### src/rtl/lsu_pkg.sv
// Shared types and helpers for the load/store unit that fronts the word-wide
// memory block.
package lsu_pkg;

  typedef enum logic [1:0] {SIZE_B, SIZE_H, SIZE_W} lsu_size_t;

  typedef enum logic [1:0] {IDLE, READ, WRITE, RESP} lsu_state_t;

  localparam int BYTES_PER_WORD = 4;

  // Size 2'b11 has no encoding, so it is always treated as an error.
  function automatic logic is_misaligned(input logic [1:0] lane, input logic [1:0] size);
    logic bad;
    case (size)
      2'b00:   bad = 1'b0;
      2'b01:   bad = lane[0];
      2'b10:   bad = (lane != 2'b00);
      default: bad = 1'b1;
    endcase
    return bad;
  endfunction

endpackage

### src/rtl/lsu_if.sv
// Core request/response and memory-side signals of the load/store unit.
// The slave modport is the unit itself; master is the core plus memory.
interface lsu_if #(
  parameter int ADDR_WIDTH = 8,
  parameter int DATA_WIDTH = 32
);

  logic                  req_valid;
  logic                  req_ready;
  logic                  req_write;
  logic [1:0]            req_size;
  logic                  req_unsigned;
  logic [ADDR_WIDTH-1:0] req_addr;
  logic [DATA_WIDTH-1:0] req_wdata;
  logic                  resp_valid;
  logic [DATA_WIDTH-1:0] resp_rdata;
  logic                  resp_err;
  logic [ADDR_WIDTH-1:0] mem_addr;
  logic [DATA_WIDTH-1:0] mem_wdata;
  logic                  mem_we;
  logic [DATA_WIDTH-1:0] mem_rdata;

  modport slave (
    input  req_valid, req_write, req_size, req_unsigned, req_addr, req_wdata, mem_rdata,
    output req_ready, resp_valid, resp_rdata, resp_err, mem_addr, mem_wdata, mem_we
  );

  modport master (
    output req_valid, req_write, req_size, req_unsigned, req_addr, req_wdata, mem_rdata,
    input  req_ready, resp_valid, resp_rdata, resp_err, mem_addr, mem_wdata, mem_we
  );

endinterface

### src/rtl/lsu_align.sv
// Byte-lane steering for the load/store unit: MERGE=0 extracts and extends a
// load field, MERGE=1 splices store data into the old word.
module lsu_align
  import lsu_pkg::*;
#(
  parameter bit MERGE = 1'b0
) (
  input  logic [31:0] word,
  input  logic [31:0] wdata,
  input  logic [1:0]  lane,
  input  lsu_size_t   size,
  input  logic        is_unsigned,
  output logic [31:0] result
);

  logic [7:0]  byte_s;
  logic [15:0] half_s;
  logic [31:0] ext_s;
  logic [31:0] merged_s;

  // Load path: pick the addressed field and sign- or zero-extend it.
  always_comb begin
    byte_s = word[{lane, 3'b000} +: 8];
    half_s = word[{lane[1], 4'b0000} +: 16];
    case (size)
      SIZE_B:  ext_s = {{24{~is_unsigned & byte_s[7]}}, byte_s};
      SIZE_H:  ext_s = {{16{~is_unsigned & half_s[15]}}, half_s};
      SIZE_W:  ext_s = word;
      default: ext_s = 32'd0;
    endcase
  end

  // Store path: replace only the addressed lane, keep the rest of the old word.
  always_comb begin
    merged_s = word;
    case (size)
      SIZE_B:  merged_s[{lane, 3'b000} +: 8] = wdata[7:0];
      SIZE_H:  merged_s[{lane[1], 4'b0000} +: 16] = wdata[15:0];
      SIZE_W:  merged_s = wdata;
      default: merged_s = word;
    endcase
  end

  assign result = MERGE ? merged_s : ext_s;

endmodule

### src/rtl/load_store_unit.sv
// Single-outstanding load/store unit; sub-word stores are done as
// read-modify-write because the memory has no byte enables.
module load_store_unit
  import lsu_pkg::*;
#(
  parameter int ADDR_WIDTH = 8,
  parameter int DATA_WIDTH = 32
) (
  input logic  clk,
  input logic  rst,
  lsu_if.slave bus
);

  lsu_state_t            state_r;
  lsu_state_t            state_next_s;
  logic [1:0]            lane_r;
  lsu_size_t             size_r;
  logic                  unsigned_r;
  logic                  write_r;
  logic [DATA_WIDTH-1:0] wdata_r;
  logic                  req_ready_r;
  logic                  resp_valid_r;
  logic [DATA_WIDTH-1:0] resp_rdata_r;
  logic                  resp_err_r;
  logic [ADDR_WIDTH-1:0] mem_addr_r;
  logic [DATA_WIDTH-1:0] mem_wdata_r;
  logic                  mem_we_r;
  logic                  accept_s;
  logic                  bad_s;
  logic [31:0]           extracted_s;
  logic [31:0]           merged_s;

  assign accept_s = bus.req_valid && req_ready_r;
  assign bad_s    = is_misaligned(bus.req_addr[1:0], bus.req_size);

  lsu_align #(.MERGE(1'b0)) u_extract (
    .word        (bus.mem_rdata),
    .wdata       (wdata_r),
    .lane        (lane_r),
    .size        (size_r),
    .is_unsigned (unsigned_r),
    .result      (extracted_s)
  );

  lsu_align #(.MERGE(1'b1)) u_merge (
    .word        (bus.mem_rdata),
    .wdata       (wdata_r),
    .lane        (lane_r),
    .size        (size_r),
    .is_unsigned (unsigned_r),
    .result      (merged_s)
  );

  // Next-state logic; sub-word stores go through READ to fetch the old word.
  always_comb begin
    state_next_s = state_r;
    case (state_r)
      IDLE: begin
        if (!accept_s) begin
          state_next_s = IDLE;
        end else if (bad_s) begin
          state_next_s = RESP;
        end else if (bus.req_write && (bus.req_size == SIZE_W)) begin
          state_next_s = WRITE;
        end else begin
          state_next_s = READ;
        end
      end
      READ:    state_next_s = write_r ? WRITE : RESP;
      WRITE:   state_next_s = RESP;
      RESP:    state_next_s = IDLE;
      default: state_next_s = IDLE;
    endcase
  end

  // State, request latch and registered outputs.
  always_ff @(posedge clk) begin
    if (rst) begin
      state_r      <= IDLE;
      lane_r       <= 2'b00;
      size_r       <= SIZE_B;
      unsigned_r   <= 1'b0;
      write_r      <= 1'b0;
      wdata_r      <= '0;
      req_ready_r  <= 1'b1;
      resp_valid_r <= 1'b0;
      resp_rdata_r <= '0;
      resp_err_r   <= 1'b0;
      mem_addr_r   <= '0;
      mem_wdata_r  <= '0;
      mem_we_r     <= 1'b0;
    end else begin
      state_r      <= state_next_s;
      req_ready_r  <= (state_next_s == IDLE);
      resp_valid_r <= (state_next_s == RESP);
      mem_we_r     <= (state_next_s == WRITE);
      case (state_r)
        IDLE: begin
          if (accept_s) begin
            lane_r     <= bus.req_addr[1:0];
            size_r     <= lsu_size_t'(bus.req_size);
            unsigned_r <= bus.req_unsigned;
            write_r    <= bus.req_write;
            wdata_r    <= bus.req_wdata;
            mem_addr_r <= {bus.req_addr[ADDR_WIDTH-1:2], 2'b00};
            if (bad_s) begin
              resp_err_r   <= 1'b1;
              resp_rdata_r <= '0;
            end else if (bus.req_write && (bus.req_size == SIZE_W)) begin
              mem_wdata_r <= bus.req_wdata;
            end
          end
        end
        READ: begin
          if (write_r) begin
            mem_wdata_r <= merged_s;
          end else begin
            resp_rdata_r <= extracted_s;
            resp_err_r   <= 1'b0;
          end
        end
        WRITE: begin
          resp_rdata_r <= '0;
          resp_err_r   <= 1'b0;
        end
        default: begin
          resp_err_r <= resp_err_r;
        end
      endcase
    end
  end

  assign bus.req_ready  = req_ready_r;
  assign bus.resp_valid = resp_valid_r;
  assign bus.resp_rdata = resp_rdata_r;
  assign bus.resp_err   = resp_err_r;
  assign bus.mem_addr   = mem_addr_r;
  assign bus.mem_wdata  = mem_wdata_r;
  assign bus.mem_we     = mem_we_r;

endmodule

### src/flat_wrapper.sv
// flat-port wrapper written by rule: the top's interface ports become plain ports
module load_store_unit_flat import lsu_pkg::*;
#(
  parameter int ADDR_WIDTH = 8,
  parameter int DATA_WIDTH = 32
)
  (clk, rst, bus_req_valid, bus_req_write, bus_req_size, bus_req_unsigned, bus_req_addr, bus_req_wdata, bus_mem_rdata, bus_req_ready, bus_resp_valid, bus_resp_rdata, bus_resp_err, bus_mem_addr, bus_mem_wdata, bus_mem_we);
  lsu_if #(.ADDR_WIDTH(ADDR_WIDTH), .DATA_WIDTH(DATA_WIDTH)) bus_i ();
  input logic clk;
  input logic rst;
  input wire logic [$bits(bus_i.req_valid)-1:0] bus_req_valid;
  input wire logic [$bits(bus_i.req_write)-1:0] bus_req_write;
  input wire logic [$bits(bus_i.req_size)-1:0] bus_req_size;
  input wire logic [$bits(bus_i.req_unsigned)-1:0] bus_req_unsigned;
  input wire logic [$bits(bus_i.req_addr)-1:0] bus_req_addr;
  input wire logic [$bits(bus_i.req_wdata)-1:0] bus_req_wdata;
  input wire logic [$bits(bus_i.mem_rdata)-1:0] bus_mem_rdata;
  output wire logic [$bits(bus_i.req_ready)-1:0] bus_req_ready;
  output wire logic [$bits(bus_i.resp_valid)-1:0] bus_resp_valid;
  output wire logic [$bits(bus_i.resp_rdata)-1:0] bus_resp_rdata;
  output wire logic [$bits(bus_i.resp_err)-1:0] bus_resp_err;
  output wire logic [$bits(bus_i.mem_addr)-1:0] bus_mem_addr;
  output wire logic [$bits(bus_i.mem_wdata)-1:0] bus_mem_wdata;
  output wire logic [$bits(bus_i.mem_we)-1:0] bus_mem_we;
  assign bus_i.req_valid = bus_req_valid;
  assign bus_i.req_write = bus_req_write;
  assign bus_i.req_size = bus_req_size;
  assign bus_i.req_unsigned = bus_req_unsigned;
  assign bus_i.req_addr = bus_req_addr;
  assign bus_i.req_wdata = bus_req_wdata;
  assign bus_i.mem_rdata = bus_mem_rdata;
  assign bus_req_ready = bus_i.req_ready;
  assign bus_resp_valid = bus_i.resp_valid;
  assign bus_resp_rdata = bus_i.resp_rdata;
  assign bus_resp_err = bus_i.resp_err;
  assign bus_mem_addr = bus_i.mem_addr;
  assign bus_mem_wdata = bus_i.mem_wdata;
  assign bus_mem_we = bus_i.mem_we;
  load_store_unit #(.ADDR_WIDTH(ADDR_WIDTH), .DATA_WIDTH(DATA_WIDTH)) u_core (.clk(clk), .rst(rst), .bus(bus_i));
endmodule
### config.mk
export PLATFORM = ihp-sg13g2
export DESIGN_NAME = load_store_unit_flat
export DESIGN_NICKNAME = d
export VERILOG_FILES = /design/src/rtl/lsu_pkg.sv /design/src/rtl/lsu_if.sv /design/src/rtl/lsu_align.sv /design/src/rtl/load_store_unit.sv /design/src/flat_wrapper.sv
export SDC_FILE = /design/constraint.sdc
export NUM_CORES = 1
export LEC_CHECK = 0
export BUFFER_PORTS_ARGS = -buffer_cell sg13g2_buf_2
export CAP_MARGIN = 20
export CORE_MARGIN = 25
export CORE_UTILIZATION = 35
export CTS_CLUSTER_SIZE = 8
export DETAILED_ROUTE_END_ITERATION = 12
export SETUP_SLACK_MARGIN = 0.5
export SYNTH_ARGS = -nofsm -noshare
export SYNTH_HDL_FRONTEND = slang
export SYNTH_SLANG_ARGS = --single-unit
### constraint.sdc
create_clock -name clk -period 1.1 [get_ports clk]
set_input_delay 0 -clock clk [delete_from_list [all_inputs] [get_ports clk]]
set_output_delay 0 -clock clk [all_outputs]
set_load 0.02 [all_outputs]
### ihp-sg13g2_excerpts/config.mk
# Excerpt of ihp-sg13g2/config.mk
# The design's config.mk overrides what is set with ?=.
export DONT_USE_CELLS += \
sg13g2_lgcp_1 \
sg13g2_sighold \
sg13g2_slgcp_1 \
sg13g2_dfrbp_2
export IO_PLACER_V ?= Metal2
export IO_PLACER_H ?= Metal3
export MIN_ROUTING_LAYER    ?= Metal2
export MAX_ROUTING_LAYER    ?= Metal5
### ihp-sg13g2_excerpts/tech.lef
# Excerpt of ihp-sg13g2/lef/sg13g2_tech.lef
LAYER Metal1
  TYPE ROUTING ;
  DIRECTION HORIZONTAL ;
  PITCH 0.42 ;
  WIDTH 0.16 ;
END Metal1
LAYER Metal2
  TYPE ROUTING ;
  DIRECTION VERTICAL ;
  PITCH 0.48 ;
  WIDTH 0.20 ;
END Metal2
LAYER Metal3
  TYPE ROUTING ;
  DIRECTION HORIZONTAL ;
  PITCH 0.42 ;
  WIDTH 0.20 ;
END Metal3
LAYER Metal4
  TYPE ROUTING ;
  DIRECTION VERTICAL ;
  PITCH 0.48 ;
  WIDTH 0.20 ;
END Metal4
LAYER Metal5
  TYPE ROUTING ;
  DIRECTION HORIZONTAL ;
  PITCH 0.42 ;
  WIDTH 0.20 ;
END Metal5
# Excerpt of ihp-sg13g2/lef/sg13g2_stdcell.lef
SITE CoreSite
  CLASS CORE ;
  SIZE 0.48 BY 3.78 ;
END CoreSite
### ihp-sg13g2_excerpts/setRC.tcl
# Excerpt of ihp-sg13g2/setRC.tcl
# Resistance in kohm and capacitance in pF, per um of wire. Final timing uses extracted values instead.
set_layer_rc -layer Metal2 -resistance 2.53519E-03 -capacitance 1.69121E-04
set_layer_rc -layer Metal3 -resistance 1.54329E-03 -capacitance 1.82832E-04
set_layer_rc -layer Metal4 -resistance 6.31424E-04 -capacitance 1.66454E-04
set_layer_rc -layer Metal5 -resistance 6.84051E-04 -capacitance 8.57431E-05
set_wire_rc -signal -resistance 2.07259E-03 -capacitance 1.73072E-04
set_wire_rc -clock -resistance 2.48603E-03 -capacitance 1.44812E-04
### ihp-sg13g2_excerpts/cells.lib
/* Excerpt of the cell library that the flow read, with its values unchanged. Cells: for some kinds
   of gate, the type with the most total area after synthesis of run 1. Some cells of the worst
   setup path after layout of run 1 are included. Delay tables are given for some arcs of that path,
   cut to the rows and columns near its slews and loads. Of an arc's conditions, only those that set
   its delay on the path are kept. Other cells, attributes and tables are omitted. */
/* ihp-sg13g2/lib/sg13g2_stdcell_typ_1p20V_25C.lib */
library (sg13g2_stdcell_typ_1p20V_25C) {
  delay_model : table_lookup;
  capacitive_load_unit (1,pf);
  leakage_power_unit : "1pW";
  time_unit : "1ns";
  voltage_unit : "1V";
  nom_temperature : 25;
  nom_voltage : 1.2;
  operating_conditions (sg13g2_stdcell_typ_1p20V_25C) {
    process : 1;
    temperature : 25;
    voltage : 1.2;
  }
  lu_table_template (TIMING_DELAY_7x7ds1) {
    variable_1 : input_net_transition;
    variable_2 : total_output_net_capacitance;
  }
  cell (sg13g2_a21oi_1) {
    area : 9.072;
    cell_leakage_power : 114.477;
    pin (Y) {
      direction : "output";
      function : "!((A1*A2)+B1)";
      max_capacitance : 0.3;
    }
    pin (A1) {
      direction : "input";
      capacitance : 0.00301392;
    }
    pin (A2) {
      direction : "input";
      capacitance : 0.00304949;
    }
    pin (B1) {
      direction : "input";
      capacitance : 0.00287829;
    }
  }
  cell (sg13g2_a22oi_1) {
    area : 10.8486;
    pin (Y) {
      direction : "output";
      function : "!((A1*A2)+(B1*B2))";
      max_capacitance : 0.3;
      timing () {
        related_pin : "B1";
        timing_sense : negative_unate;
        timing_type : combinational;
        when : "(A1 * !A2)";
        cell_rise (TIMING_DELAY_7x7ds1) {
          index_1 ("0.0186, 0.0966");
          index_2 ("0.001, 0.0234");
          values ( \
            "0.0570122, 0.189285", \
            "0.0875936, 0.225227" \
          );
        }
      }
    }
    pin (A1) {
      direction : "input";
      capacitance : 0.00310361;
    }
    pin (A2) {
      direction : "input";
      capacitance : 0.00309569;
    }
    pin (B1) {
      direction : "input";
      capacitance : 0.00303787;
    }
    pin (B2) {
      direction : "input";
      capacitance : 0.00301539;
    }
  }
  cell (sg13g2_buf_4) {
    area : 14.5152;
    pin (X) {
      direction : "output";
      function : "A";
      max_capacitance : 1.2;
      timing () {
        related_pin : "A";
        timing_sense : positive_unate;
        timing_type : combinational;
        cell_fall (TIMING_DELAY_7x7ds1) {
          index_1 ("0.0186, 0.0966");
          index_2 ("0.001, 0.0936");
          values ( \
            "0.0624446, 0.126646", \
            "0.0998451, 0.165055" \
          );
        }
      }
    }
    pin (A) {
      direction : "input";
      capacitance : 0.00370215;
    }
  }
  cell (sg13g2_dfrbpq_1) {
    area : 48.9888;
    cell_leakage_power : 510.516;
    pin (Q) {
      direction : "output";
      function : "IQ";
      max_capacitance : 0.3;
    }
    pin (CLK) {
      direction : "input";
      capacitance : 0.00276968;
    }
    pin (D) {
      direction : "input";
      capacitance : 0.00141962;
    }
    pin (RESET_B) {
      direction : "input";
      capacitance : 0.00508666;
    }
    ff (IQ,IQN) {
      clear : "RESET_B'";
      clocked_on : "CLK";
      next_state : "D";
    }
  }
  cell (sg13g2_dfrbpq_2) {
    area : 50.8032;
    pin (Q) {
      direction : "output";
      function : "IQ";
      max_capacitance : 0.6;
      timing () {
        related_pin : "CLK";
        timing_sense : non_unate;
        timing_type : rising_edge;
        cell_rise (TIMING_DELAY_7x7ds1) {
          index_1 ("0.0186, 0.0966");
          index_2 ("0.001, 0.0468");
          values ( \
            "0.167479, 0.239245", \
            "0.205028, 0.276785" \
          );
        }
      }
    }
    pin (CLK) {
      direction : "input";
      capacitance : 0.00277906;
    }
    pin (D) {
      direction : "input";
      capacitance : 0.00142328;
    }
    pin (RESET_B) {
      direction : "input";
      capacitance : 0.00513072;
    }
    ff (IQ,IQN) {
      clear : "RESET_B'";
      clocked_on : "CLK";
      next_state : "D";
    }
  }
  cell (sg13g2_mux2_2) {
    area : 19.9584;
    pin (X) {
      direction : "output";
      function : "(!S*A0)+(S*A1)";
      max_capacitance : 0.6;
      timing () {
        related_pin : "A0";
        timing_sense : positive_unate;
        timing_type : combinational;
        cell_fall (TIMING_DELAY_7x7ds1) {
          index_1 ("0.0186, 0.0966, 0.174");
          index_2 ("0.001, 0.0468");
          values ( \
            "0.117344, 0.205617", \
            "0.150593, 0.239095", \
            "0.178231, 0.268842" \
          );
        }
      }
    }
    pin (A0) {
      direction : "input";
      capacitance : 0.00277208;
    }
    pin (A1) {
      direction : "input";
      capacitance : 0.00287527;
    }
    pin (S) {
      direction : "input";
      capacitance : 0.00504218;
    }
  }
  cell (sg13g2_nand2_1) {
    area : 7.2576;
    cell_leakage_power : 81.2456;
    pin (Y) {
      direction : "output";
      function : "!(A*B)";
      max_capacitance : 0.3;
    }
    pin (A) {
      direction : "input";
      capacitance : 0.00288593;
    }
    pin (B) {
      direction : "input";
      capacitance : 0.00297812;
    }
  }
  cell (sg13g2_o21ai_1) {
    area : 9.072;
    cell_leakage_power : 126.64;
    pin (Y) {
      direction : "output";
      function : "!((A1+A2)*B1)";
      max_capacitance : 0.3;
      timing () {
        related_pin : "A2";
        timing_sense : negative_unate;
        timing_type : combinational;
        cell_fall (TIMING_DELAY_7x7ds1) {
          index_1 ("0.0186, 0.0966, 0.174");
          index_2 ("0.001, 0.0234");
          values ( \
            "0.0393224, 0.133673", \
            "0.0625656, 0.168741", \
            "0.0752713, 0.197652" \
          );
        }
      }
    }
    pin (A1) {
      direction : "input";
      capacitance : 0.00337155;
    }
    pin (A2) {
      direction : "input";
      capacitance : 0.0033406;
    }
    pin (B1) {
      direction : "input";
      capacitance : 0.00320963;
    }
  }
}
Use of the excerpt's cells after synthesis of run 1
Cells by type
  dfrbpq_1: number 114, area 5584.7 um^2
  o21ai_1: number 96, area 870.9 um^2
  a21oi_1: number 92, area 834.6 um^2
  nand2_1: number 90, area 653.2 um^2
  a22oi_1: number 34, area 368.9 um^2
  buf_4: number 20, area 290.3 um^2
  mux2_2: number 1, area 20.0 um^2
  other types (32): number 394, area 4147.7 um^2
  all cells: number 841, area 12770.3 um^2

Cell delays on the worst setup path of the routed design of run 1
Extracted parasitics: loads include the wires, and delays are computed at the effective capacitance, not at the whole load.
Launch
  kind: register -> register
  clock arrival at the launching flip-flop: 0.3674 ns
Arcs
  dfrbpq_2: arc CLK to Q, edges rise to rise, wire delay to the input 0.0000 ns, input slew 0.0224 ns, load 0.0255 pF, cell delay 0.2074 ns
  buf_2: arc A to X, edges rise to rise, wire delay to the input 0.0004 ns, input slew 0.0633 ns, load 0.0230 pF, cell delay 0.1113 ns
  mux2_1: arc S to X, edges rise to fall, wire delay to the input 0.0002 ns, input slew 0.0574 ns, load 0.0092 pF, cell delay 0.1794 ns
  mux2_2: arc A0 to X, edges fall to fall, wire delay to the input 0.0000 ns, input slew 0.0514 ns, load 0.0216 pF, cell delay 0.1709 ns
  buf_4: arc A to X, edges fall to fall, wire delay to the input 0.0003 ns, input slew 0.0636 ns, load 0.0349 pF, cell delay 0.1074 ns
  a22oi_1: arc B1 to Y, edges fall to rise, wire delay to the input 0.0001 ns, input slew 0.0410 ns, load 0.0123 pF, cell delay 0.1334 ns
  o21ai_1: arc A2 to Y, edges rise to fall, wire delay to the input 0.0002 ns, input slew 0.1382 ns, load 0.0046 pF, cell delay 0.0880 ns
End of the path
  arrival: 1.3665 ns
  data required time: 1.3487 ns
  slack: -0.0178 ns

==> metrics.txt, run 1 <==
Clock transition at path regs=0.03 ns; Worst-Skew Late Latency=0.37 ns; CTS tree=built; GRT Overall Usage=0.0953; setup tns final=-0.0250 ns; Avg WL per Cell=around 30 um; relative slew slack=0.902; Port Buffers=approximately 150; max-fanout violation count=1; grt ovf=0; DP Worst Slack=-0.133 ns; Core ar.=around 36000 um^2; DPL Wire Length=31.6 mm; unrepaired setup endpoints after global routing=true; register area=5730 um^2; initial DRC count=542; VDD IR max=15.1 mV; Worst EP arrival=~1.4 ns; # fillers=~1800; Area contributors post-synth=dfrbpq_1 44%, o21ai_1 6.8%, a21oi_1 6.5%; initial antenna violation count=0; full die area=58100 um^2; Syn Inst Count=between 800 and 900; startpoint type of the worst setup path=flip-flop; Die W=241 um; DRT Pass-1 Iters=4; Routed Antenna Nets=0; Hold Crit Class=in -> reg; number of synthesized register bits=approximately 110; # Max-Cap Violations=0; number of distinct library cells after synthesis=39; FMAX=approximately 900 MHz; Tap Cells=0; CP max FO=8; total wire length=42.8 mm; fin crit period=1.12 ns; Avg Cell Area, Syn=15.2 um^2; # IOs=155; Die Height=~240 um; Starting Density=0.355; Power Total=0.0210 W; CTS Sinks=114; largest area contributor in the netlist=dfrbpq_1; via count of the first global-routing pass=about 8400; post-synthesis sequential area ratio=0.437; Ys Warns=1; Min Hold Slack=0.0320 ns; Worst Setup End Kind=flip-flop; clk buf depth=3; WP data required=1.35 ns; vias per cell=5.78; P per Cell Area=a little over 900 nW/um^2; final setup fails=2; layout cell share with drive strength beyond 1=0.398; fin. max-slew vios=0; post-synth top area share=0.437; Leakage=between 1000 and 1500 nW; Vias=8346; largest net degree at the start of global routing=17; first-pass GRT wire length=~62 mm; Worst-Margin Slew=roughly 0.25 ns; post-layout util=0.623; # DRC=0; PnR worst setup slack=-0.0178 ns; Final Hold Viols=0; fin crit share=1.02; Post-Syn Area=12800 um^2; skew final=0.00751 ns; antenna cells=0; CTS root buffer=buf_8; CTS Buf Count=49; Worst Setup Path Type=reg -> reg; number of core rows=50; failing checks=max-fanout violations, negative setup slack; GPL Wtd Cong=0.529; area of the multi-input gates=about 6600 um^2; synth-to-layout area growth=75.7%; H-tree levels=5; Nets=between 1500 and 2000; status=complete, but fails checks
[kinds of logic after synthesis]
family	share of synthesized area
simple gates	0.203
compound gates	0.217
buf+inv	0.0986
flops	0.437
mux	0.0415
other cells	0.00114
xor+xnor	0.00114
[repair_timing]
action                     4_1_cts  5_1_grt
hold endpoints to repair       110        0
pin swaps                       78       46
setup endpoints to repair      188      188
setup buffers                   75       31
hold buffers                    79        0
resized for setup              343       49
[metrics by stage]
step | instances | instance area [um^2]
2_1_floorplan | 955 | 14400
3_5_place_dp | 1195 | 16000
5_1_grt | 1443 | 22400
6_report | 1443 | 22400
3_3_place_gp | 1195 | 16000
4_1_cts | 1412 | 21900
[worst max-delay path, stage by stage (launching register included)]
cell,delay [ns]
dfrbpq_2,0.21
buf_2,0.11
mux2_1,0.18
mux2_2,0.17
buf_4,0.11
a22oi_1,0.13
o21ai_1,0.09
[report_power, final]
part	internal, W	switching, W
combinational	0.00423	0.00344
clock	0.00434	0.00178
sequential	0.00672	0.000480
[layer usage]
metal,vias up,global-route usage,wire length [um],part of all wire
Metal4,3,0.00359,2380,0.056
Metal5,-,0,27,0.00063
Metal2,3840,0.239,22200,0.52
Metal3,335,0.149,18200,0.43
Metal1,4168,-,-,-
[synthesized netlist by cell type]
library cell and number:
a21o_1 30, a21oi_1 92, a21oi_2 1, a221oi_1 21, a22oi_1 34, and2_1 14, and3_1 17, and4_1 5
and4_2 1, buf_1 30, buf_2 33, buf_4 20, buf_8 8, dfrbpq_1 114, inv_1 47, inv_2 1
mux2_1 26, mux2_2 1, mux4_1 1, nand2_1 90, nand2b_1 6, nand3_1 53, nand3b_1 5, nand4_1 25
nor2_1 23, nor2_2 2, nor2b_1 8, nor2b_2 1, nor3_1 6, nor3_2 2, nor4_1 11, nor4_2 1
o21ai_1 96, or2_1 9, or3_1 3, or4_1 1, tiehi 1, tielo 1, xnor2_1 1
[state kept, by name (all words and copies together) (netlist names)]
| signal | count |
|---|---|
| u_core.bus.mem_we | 1 |
| u_core.bus.req_ready | 1 |
| u_core.bus.resp_valid | 1 |
| u_core.unsigned_r | 1 |
| u_core.bus.mem_addr | 6 |
| u_core.size_r | 2 |
| u_core.lane_r | 2 |
| u_core.wdata_r | 32 |
| u_core.bus.resp_rdata | 32 |
| u_core.bus.mem_wdata | 32 |
| u_core.bus.resp_err | 1 |
| u_core.state_r | 2 |
| u_core.write_r | 1 |
[cell usage in the layout, fill, tap and decap left out, types with 3 or more instances in the layout]
| master | n |
|---|---|
| or2_2 | 3 |
| a22oi_1 | 34 |
| a21o_1 | 30 |
| dfrbpq_2 | 80 |
| nor2_2 | 6 |
| o21ai_1 | 96 |
| or3_1 | 3 |
| dfrbpq_1 | 34 |
| and4_1 | 5 |
| nand4_1 | 25 |
| buf_2 | 131 |
| nand3_1 | 53 |
| tiehi | 114 |
| nor2b_1 | 4 |
| inv_1 | 59 |
| nand2_1 | 34 |
| a21oi_1 | 35 |
| nor2b_2 | 5 |
| and3_1 | 16 |
| nor3_1 | 4 |
| buf_8 | 157 |
| nor4_2 | 12 |
| a221oi_1 | 21 |
| nand2b_2 | 4 |
| nor3_2 | 4 |
| buf_16 | 30 |
| dlygate4sd3_1 | 79 |
| mux2_1 | 25 |
| buf_4 | 19 |
| and2_1 | 12 |
| nand3b_1 | 5 |
| nor2_1 | 19 |
| buf_1 | 149 |
| a21oi_2 | 58 |
| nand2_2 | 56 |
| or2_1 | 6 |
[final cells by class]
| type | count | area share |
|---|---|---|
| clock buffers | 49 | 0.0670 |
| clock inverters | 14 | 0.00340 |
| inverters | 48 | 0.0122 |
| multi-input cells | 586 | 0.295 |
| flip-flops and latches | 114 | 0.255 |
| tie cells | 116 | 0.0375 |
| repair buffers | 516 | 0.330 |
[path summary, 6_finish.rpt]
| check | start | to | slack (ns) | depth (start not counted) |
|---|---|---|---|---|
| max | u_core.lane_r[1]$_SDFFE_PP0P_ | u_core.bus.resp_rdata[24]$_SDFFE_PP0P_ | -0.02 | 6 |
| min | bus_mem_rdata[15] | u_core.bus.mem_wdata[15]$_SDFFE_PP0P_ | 0.03 | 5 |
| max reg2reg | u_core.lane_r[1]$_SDFFE_PP0P_ | u_core.bus.resp_rdata[24]$_SDFFE_PP0P_ | -0.02 | 6 |
| min reg2reg | u_core.wdata_r[17]$_SDFFE_PP0P_ | u_core.wdata_r[17]$_SDFFE_PP0P_ | 0.31 | 2 |
No activity file was read; power rests on OpenSTA's default activity.
==> run 2, diff against run 1 <==
- CORE_ASPECT_RATIO: default -> 1.1
- CTS_CLUSTER_DIAMETER: default -> 60
==> run 2 against run 1 <==
Effect of this change: the flow finishes with violations (negative hold slack, max-fanout violations, negative setup slack); total power is 1.6% higher; die area hardly changed; sequential power hardly changed; critical path type unchanged.
==> metrics.txt, run 2 (synthesis gave the netlist of run 1 again) <==
most frequent cells in the layout=157 x buf_8, 145 x buf_1, 125 x buf_2; Routed Antenna Nets=0; R2R cell count=7; # fillers=1648; CTS tree=built; cell mode on critical path=o21ai_1; Clock transition at path regs=0.02 ns; Core ar.=35700 um^2; first-pass GRT wire length=about 63 mm; Worst Setup Path Type=reg -> reg; CTS Sinks=114; CTS root buffer=buf_8; fin crit period=1.12 ns; slowest stage delay, CP=0.24 ns; failing checks=negative hold slack, max-fanout violations, negative setup slack; crit path max-delay cell type=nor4_2; critical path startpoint=u_core.bus.req_ready$_SDFF_PP1_; skew final=around 0.010 ns; status=complete, but fails checks; Worst Setup End Kind=flip-flop; relative slew slack=0.899; worst r2r src=u_core.bus.req_ready$_SDFF_PP1_; Worst-Skew Late Latency=0.38 ns; post-layout util=0.642; total wire length=44.3 mm; # IOs=155; Hold Crit Start=rst; WP data required=approximately 1.4 ns; hold buffers post-CTS=78; Tap Cells=0; grt ovf=0; Worst EP arrival=roughly 1.4 ns; FMAX=around 890 MHz; startpoint type of the worst setup path=flip-flop; area of the multi-input gates=around 6700 um^2; Worst R2R Setup Slack=-0.02 ns; fin crit share=1.02; max-fanout violation count=1; CTS Buf Count=between 40 and 50; full die area=58100 um^2; vias per cell=5.88; Vias=8459; largest net degree at the start of global routing=17; antenna cells=0; DPL Wire Length=roughly 31 mm; register area=5730 um^2; # Max-Cap Violations=0; P per Cell Area=932 nW/um^2; Worst Setup EP=u_core.bus.mem_wdata[7]$_SDFFE_PP0P_; Final Hold Viols=2; initial antenna violation count=0; clk buf depth=3; H-tree levels=5; CP Cell Sequence=nand2_2 -> nor4_2 -> buf_2 -> buf_8 -> buf_16 -> o21ai_1 -> o21ai_1; VDD IR max=13.6 mV; GRT Overall Usage=0.0976; # DRC=0; Avg WL per Cell=30.8 um; unrepaired setup endpoints after global routing=true; number of core rows=52; PnR worst setup slack=-0.0243 ns; Die Height=250 um; final setup fails=11; via count of the first global-routing pass=between 8000 and 9000; CP max FO=8; initial DRC count=791; Nets=1506; synth-to-layout area growth=79.3%; Starting Density=0.358; DRT Pass-1 Iters=4; Hold Crit Class=in -> reg; fin. max-slew vios=0; GPL Wtd Cong=between 0.5 and 0.6; Min Hold Slack=-0.00870 ns; Die W=232 um; layout cell share with drive strength beyond 1=0.413; Port Buffers=152; Worst-Margin Slew=0.253 ns; commonest non-fill, non-tap cell in the layout=buf_8; Leakage=around 1100 nW; RR Endpoint=u_core.bus.mem_wdata[7]$_SDFFE_PP0P_
run 2: critical path, delay by kind of cell (launching register included):
family | cells | cell delay [ns]
buffers and inverters | 3 | 0.30
DFF | 1 | 0.19
AOI/OAI and AO/OA | 2 | 0.18
and+or+nand+nor | 2 | 0.31
run 2: area by class of cell:
type / count / area share
Timing Repair Buffer: 512 / 0.341
Multi-Input combinational cell: 586 / 0.292
Sequential cell: 114 / 0.250
Clock buffer: 49 / 0.0657
Tie cell: 116 / 0.0368
Inverter: 48 / 0.0116
Clock inverter: 14 / 0.00333
run 2: metal layers:
layer / vias up / global-route usage / routed length [um]
Metal1: 4164 / - / -
Metal2: 3856 / 0.249 / 22500
Metal3: 435 / 0.146 / 18300
Metal4: 4 / 0.00810 / 3470
Metal5: - / 0 / 18
run 2: how the worst min path moves through the flow:
stage	end	slack [ns]	cells after the start
finish	u_core.bus.resp_rdata[2]$_SDFFE_PP0P_	-0.009	5
global placement	u_core.bus.mem_addr[7]$_SDFFE_PP0P_	0.17	3
global route	u_core.bus.resp_rdata[5]$_SDFFE_PP0P_	-0.02	5
CTS	u_core.bus.resp_rdata[5]$_SDFFE_PP0P_	-0.02	5
detailed placement	u_core.bus.mem_addr[6]$_SDFFE_PP0P_	0.17	3
floorplan	u_core.bus.mem_addr[6]$_SDFFE_PP0P_	0.1	2
run 2: where the power goes:
part / switching (W) / internal (W) / total [W]
Sequential: 0.000491 / 0.00672 / 0.00721
Combinational: 0.00354 / 0.00446 / 0.00799
Clock: 0.00179 / 0.00434 / 0.00613
Total: 0.00582 / 0.0155 / 0.0213
run 2: what timing repair did:
action	in CTS	in global routing
endpoints found under the hold margin	112	2
endpoints found under the setup margin	188	188
resized for setup	346	84
setup buffers	82	38
pin swaps	114	99
run 2: per-stage QoR:
step	cell area, um^2	setup WS [ns]	TNS [ns]	cells	total power, W
after detailed placement	16000	-0.162	-1.45	1178	0.0120
after global routing	22900	-0.0951	-2.39	1439	0.0221
after floorplan	14400	0.0442	0	955	0.0107
final	22900	-0.0243	-0.116	1439	0.0213
after CTS	22000	0.0350	0	1401	0.0205
after global placement	16000	-0.121	-0.328	1177	0.0119
==> run 3, diff against run 2 <==
- clock period: 1.1 -> 1.4 ns (I/O delays scaled with it)
==> run 3 against run 2 <==
Effect of this change: the flow finishes with violations (max-fanout violations); largest cell class is now multi-input gates; non-clock buffer count fell by 86; utilization is 6.2 points lower; critical endpoint is now u_core.bus.resp_rdata[4]$_SDFFE_PP0P_; clock power shrank 22%; highest routed layer unchanged.
==> metrics.txt, run 3 (synthesis gave the netlist of run 1 again) <==
Worst EP arrival=between 1 and 1.5 ns; Worst-Margin Slew=around 0.26 ns; DRT Pass-1 Iters=4; relative slew slack=0.895; Routed Antenna Nets=0; CTS root buffer=buf_8; Worst R2R Setup Slack=0.27 ns; via count of the first global-routing pass=between 8000 and 9000; initial antenna violation count=0; Metal2 WL=21.7 mm; setup tns final=0 ns; startpoint type of the worst setup path=flip-flop; R2R cell count=8; hold depth=4; VDD IR max=23.0 mV; commonest non-fill, non-tap cell in the layout=buf_2; Hold Crit Start=bus_mem_rdata[15]; cell mode on critical path=buf_8; Vias=8076; H-tree levels=5; number of cells on the critical path=8; initial DRC count=576; Hold Path End=u_core.bus.resp_rdata[15]$_SDFFE_PP0P_; GPL Wtd Cong=~0.55; # IOs=155; first-pass GRT wire length=58.9 mm; Die Height=250 um; failing checks=max-fanout violations; grt ovf=0; Tap Cells=0; # DRC=0; largest net degree at the start of global routing=17; unrepaired setup endpoints after global routing=true; Worst Setup Path Type=reg -> reg; CP max FO=7; filler-free cell count of the finished design=1353; fin crit share=0.809; skew final=0.00965 ns; full die area=58100 um^2; number of core rows=52; max-fanout violation count=1; CTS tree=built; Avg WL per Cell=30.6 um; layout cell share with drive strength beyond 1=0.366; FMAX=roughly 900 MHz; Starting Density=0.358; Metal4 WL=between 2 and 2.5 mm; CP Cell Sequence=buf_8 -> buf_1 -> nand3b_1 -> a21o_2 -> buf_8 -> buf_16 -> nand4_1 -> nand3_1; fin crit period=1.13 ns; synth-to-layout area growth=61.9%; critical path's top delay family=buffers and inverters; Final Hold Viols=0; Die W=~230 um; Nets=1420; Clock transition at path regs=0.03 ns; antenna cells=0; buffers and inverters on the worst path=4; CTS Buf Count=49; Hold Crit Class=in -> reg; WP data required=1.63 ns; CTS Sinks=around 110; Port Buffers=roughly 150; DPL Wire Length=30.4 mm; # Max-Cap Violations=0; slowest stage delay, CP=0.21 ns; fin. max-slew vios=0; P per Cell Area=765 nW/um^2; final setup fails=0; worst r2r src=u_core.state_r[0]$_SDFF_PP0_; Core ar.=35700 um^2; Worst Setup End Kind=flip-flop; total wire length=a little over 40 mm; RR Endpoint=u_core.bus.resp_rdata[4]$_SDFFE_PP0P_; vias per cell=5.97; GRT Overall Usage=0.0900; WL Metal3=17.6 mm; status=complete, but fails checks; clk buf depth=3; Worst-Skew Late Latency=0.37 ns; crit path max-delay cell type=a21o_2; Leakage=approximately 1100 nW; most frequent cells in the layout=183 x buf_2, 114 x tiehi, 106 x dfrbpq_1; placed cell count=1149
-- run 3: cell types whose count changed in the layout (fill, tap and decap cells not counted), moves of 7 or more --
cell / previous run / this run
buf_8: 157 / 87
buf_1: 145 / 75
buf_16: 43 / 32
buf_2: 125 / 183
buf_4: 13 / 20
nand2_2: 86 / 67
dfrbpq_1: 35 / 106
nand2_1: 4 / 23
dfrbpq_2: 79 / 8
-- run 3: worst max path at each step --
stage	from	end	slack [ns]
after global routing	u_core.state_r[0]$_SDFF_PP0_	u_core.wdata_r[29]$_SDFFE_PP0P_	0.21
after global placement	u_core.size_r[1]$_SDFFE_PP0P_	u_core.bus.mem_wdata[28]$_SDFFE_PP0P_	0.12
final	u_core.state_r[0]$_SDFF_PP0_	u_core.bus.resp_rdata[4]$_SDFFE_PP0P_	0.27
after CTS	u_core.size_r[0]$_SDFFE_PP0P_	u_core.bus.mem_wdata[25]$_SDFFE_PP0P_	0.31
after detailed placement	u_core.size_r[0]$_SDFFE_PP0P_	u_core.bus.mem_wdata[28]$_SDFFE_PP0P_	0.12
after floorplan	u_core.size_r[1]$_SDFFE_PP0P_	u_core.bus.mem_wdata[2]$_SDFFE_PP0P_	0.34
-- run 3: timing repair --
action                                 4_1_cts  5_1_grt
pin swaps                                   87       78
setup buffers                               45       18
endpoints found under the hold margin      109        0
hold buffers                                78        0
setup endpoints to repair                  113      113
gates resized for setup                    233      132
gates cloned                                 0        0
-- run 3: final cells by class --
| class | instances | area, um^2 |
|---|---|---|
| sequential | 114 | 5600 |
| tie | 116 | 842 |
| clock inverter | 14 | 76.2 |
| multi-input combinational | 586 | 6620 |
| timing repair buffer | 426 | 5770 |
| fill | 1856 | 15000 |
| inverter | 48 | 270 |
| clock buffer | 49 | 1500 |
-- run 3: worst register-to-register path, stage delays in order, from the launching register on --
cell      delay, ns
dfrbpq_2       0.20
buf_8          0.08
buf_1          0.06
nand3b_1       0.11
a21o_2         0.21
buf_8          0.12
buf_16         0.08
nand4_1        0.05
nand3_1        0.08
-- run 3: where the power goes --
part / internal, W / total (W) / switching, W
sequential: 0.00521 / 0.00553 / 0.000313
clock: 0.00341 / 0.00481 / 0.00140
combinational: 0.00280 / 0.00548 / 0.00267
-- run 3: metal layers --
layer   vias to the layer above  global-route usage  part of all wire
Metal5                        -                   0           0.00080
Metal3                      287               0.140              0.42
Metal4                        3             0.00318             0.049
Metal1                     3996                   -                 -
Metal2                     3790               0.227              0.53
-- run 3: metrics by stage --
step / utilization / worst slack [ns] / hold WS [ns] / instance area [um^2] / total power, W
3_3_place_gp: 0.425 / 0.123 / 0.171 / 15100 / 0.00890
2_1_floorplan: - / 0.344 / 0.106 / 14000 / 0.00805
6_report: 0.580 / 0.267 / 0.0555 / 20700 / 0.0158
3_5_place_dp: 0.425 / 0.115 / 0.174 / 15200 / 0.00893
4_1_cts: 0.553 / 0.309 / 0.0111 / 19700 / 0.0150
5_1_grt: 0.580 / 0.211 / 0.0347 / 20700 / 0.0164
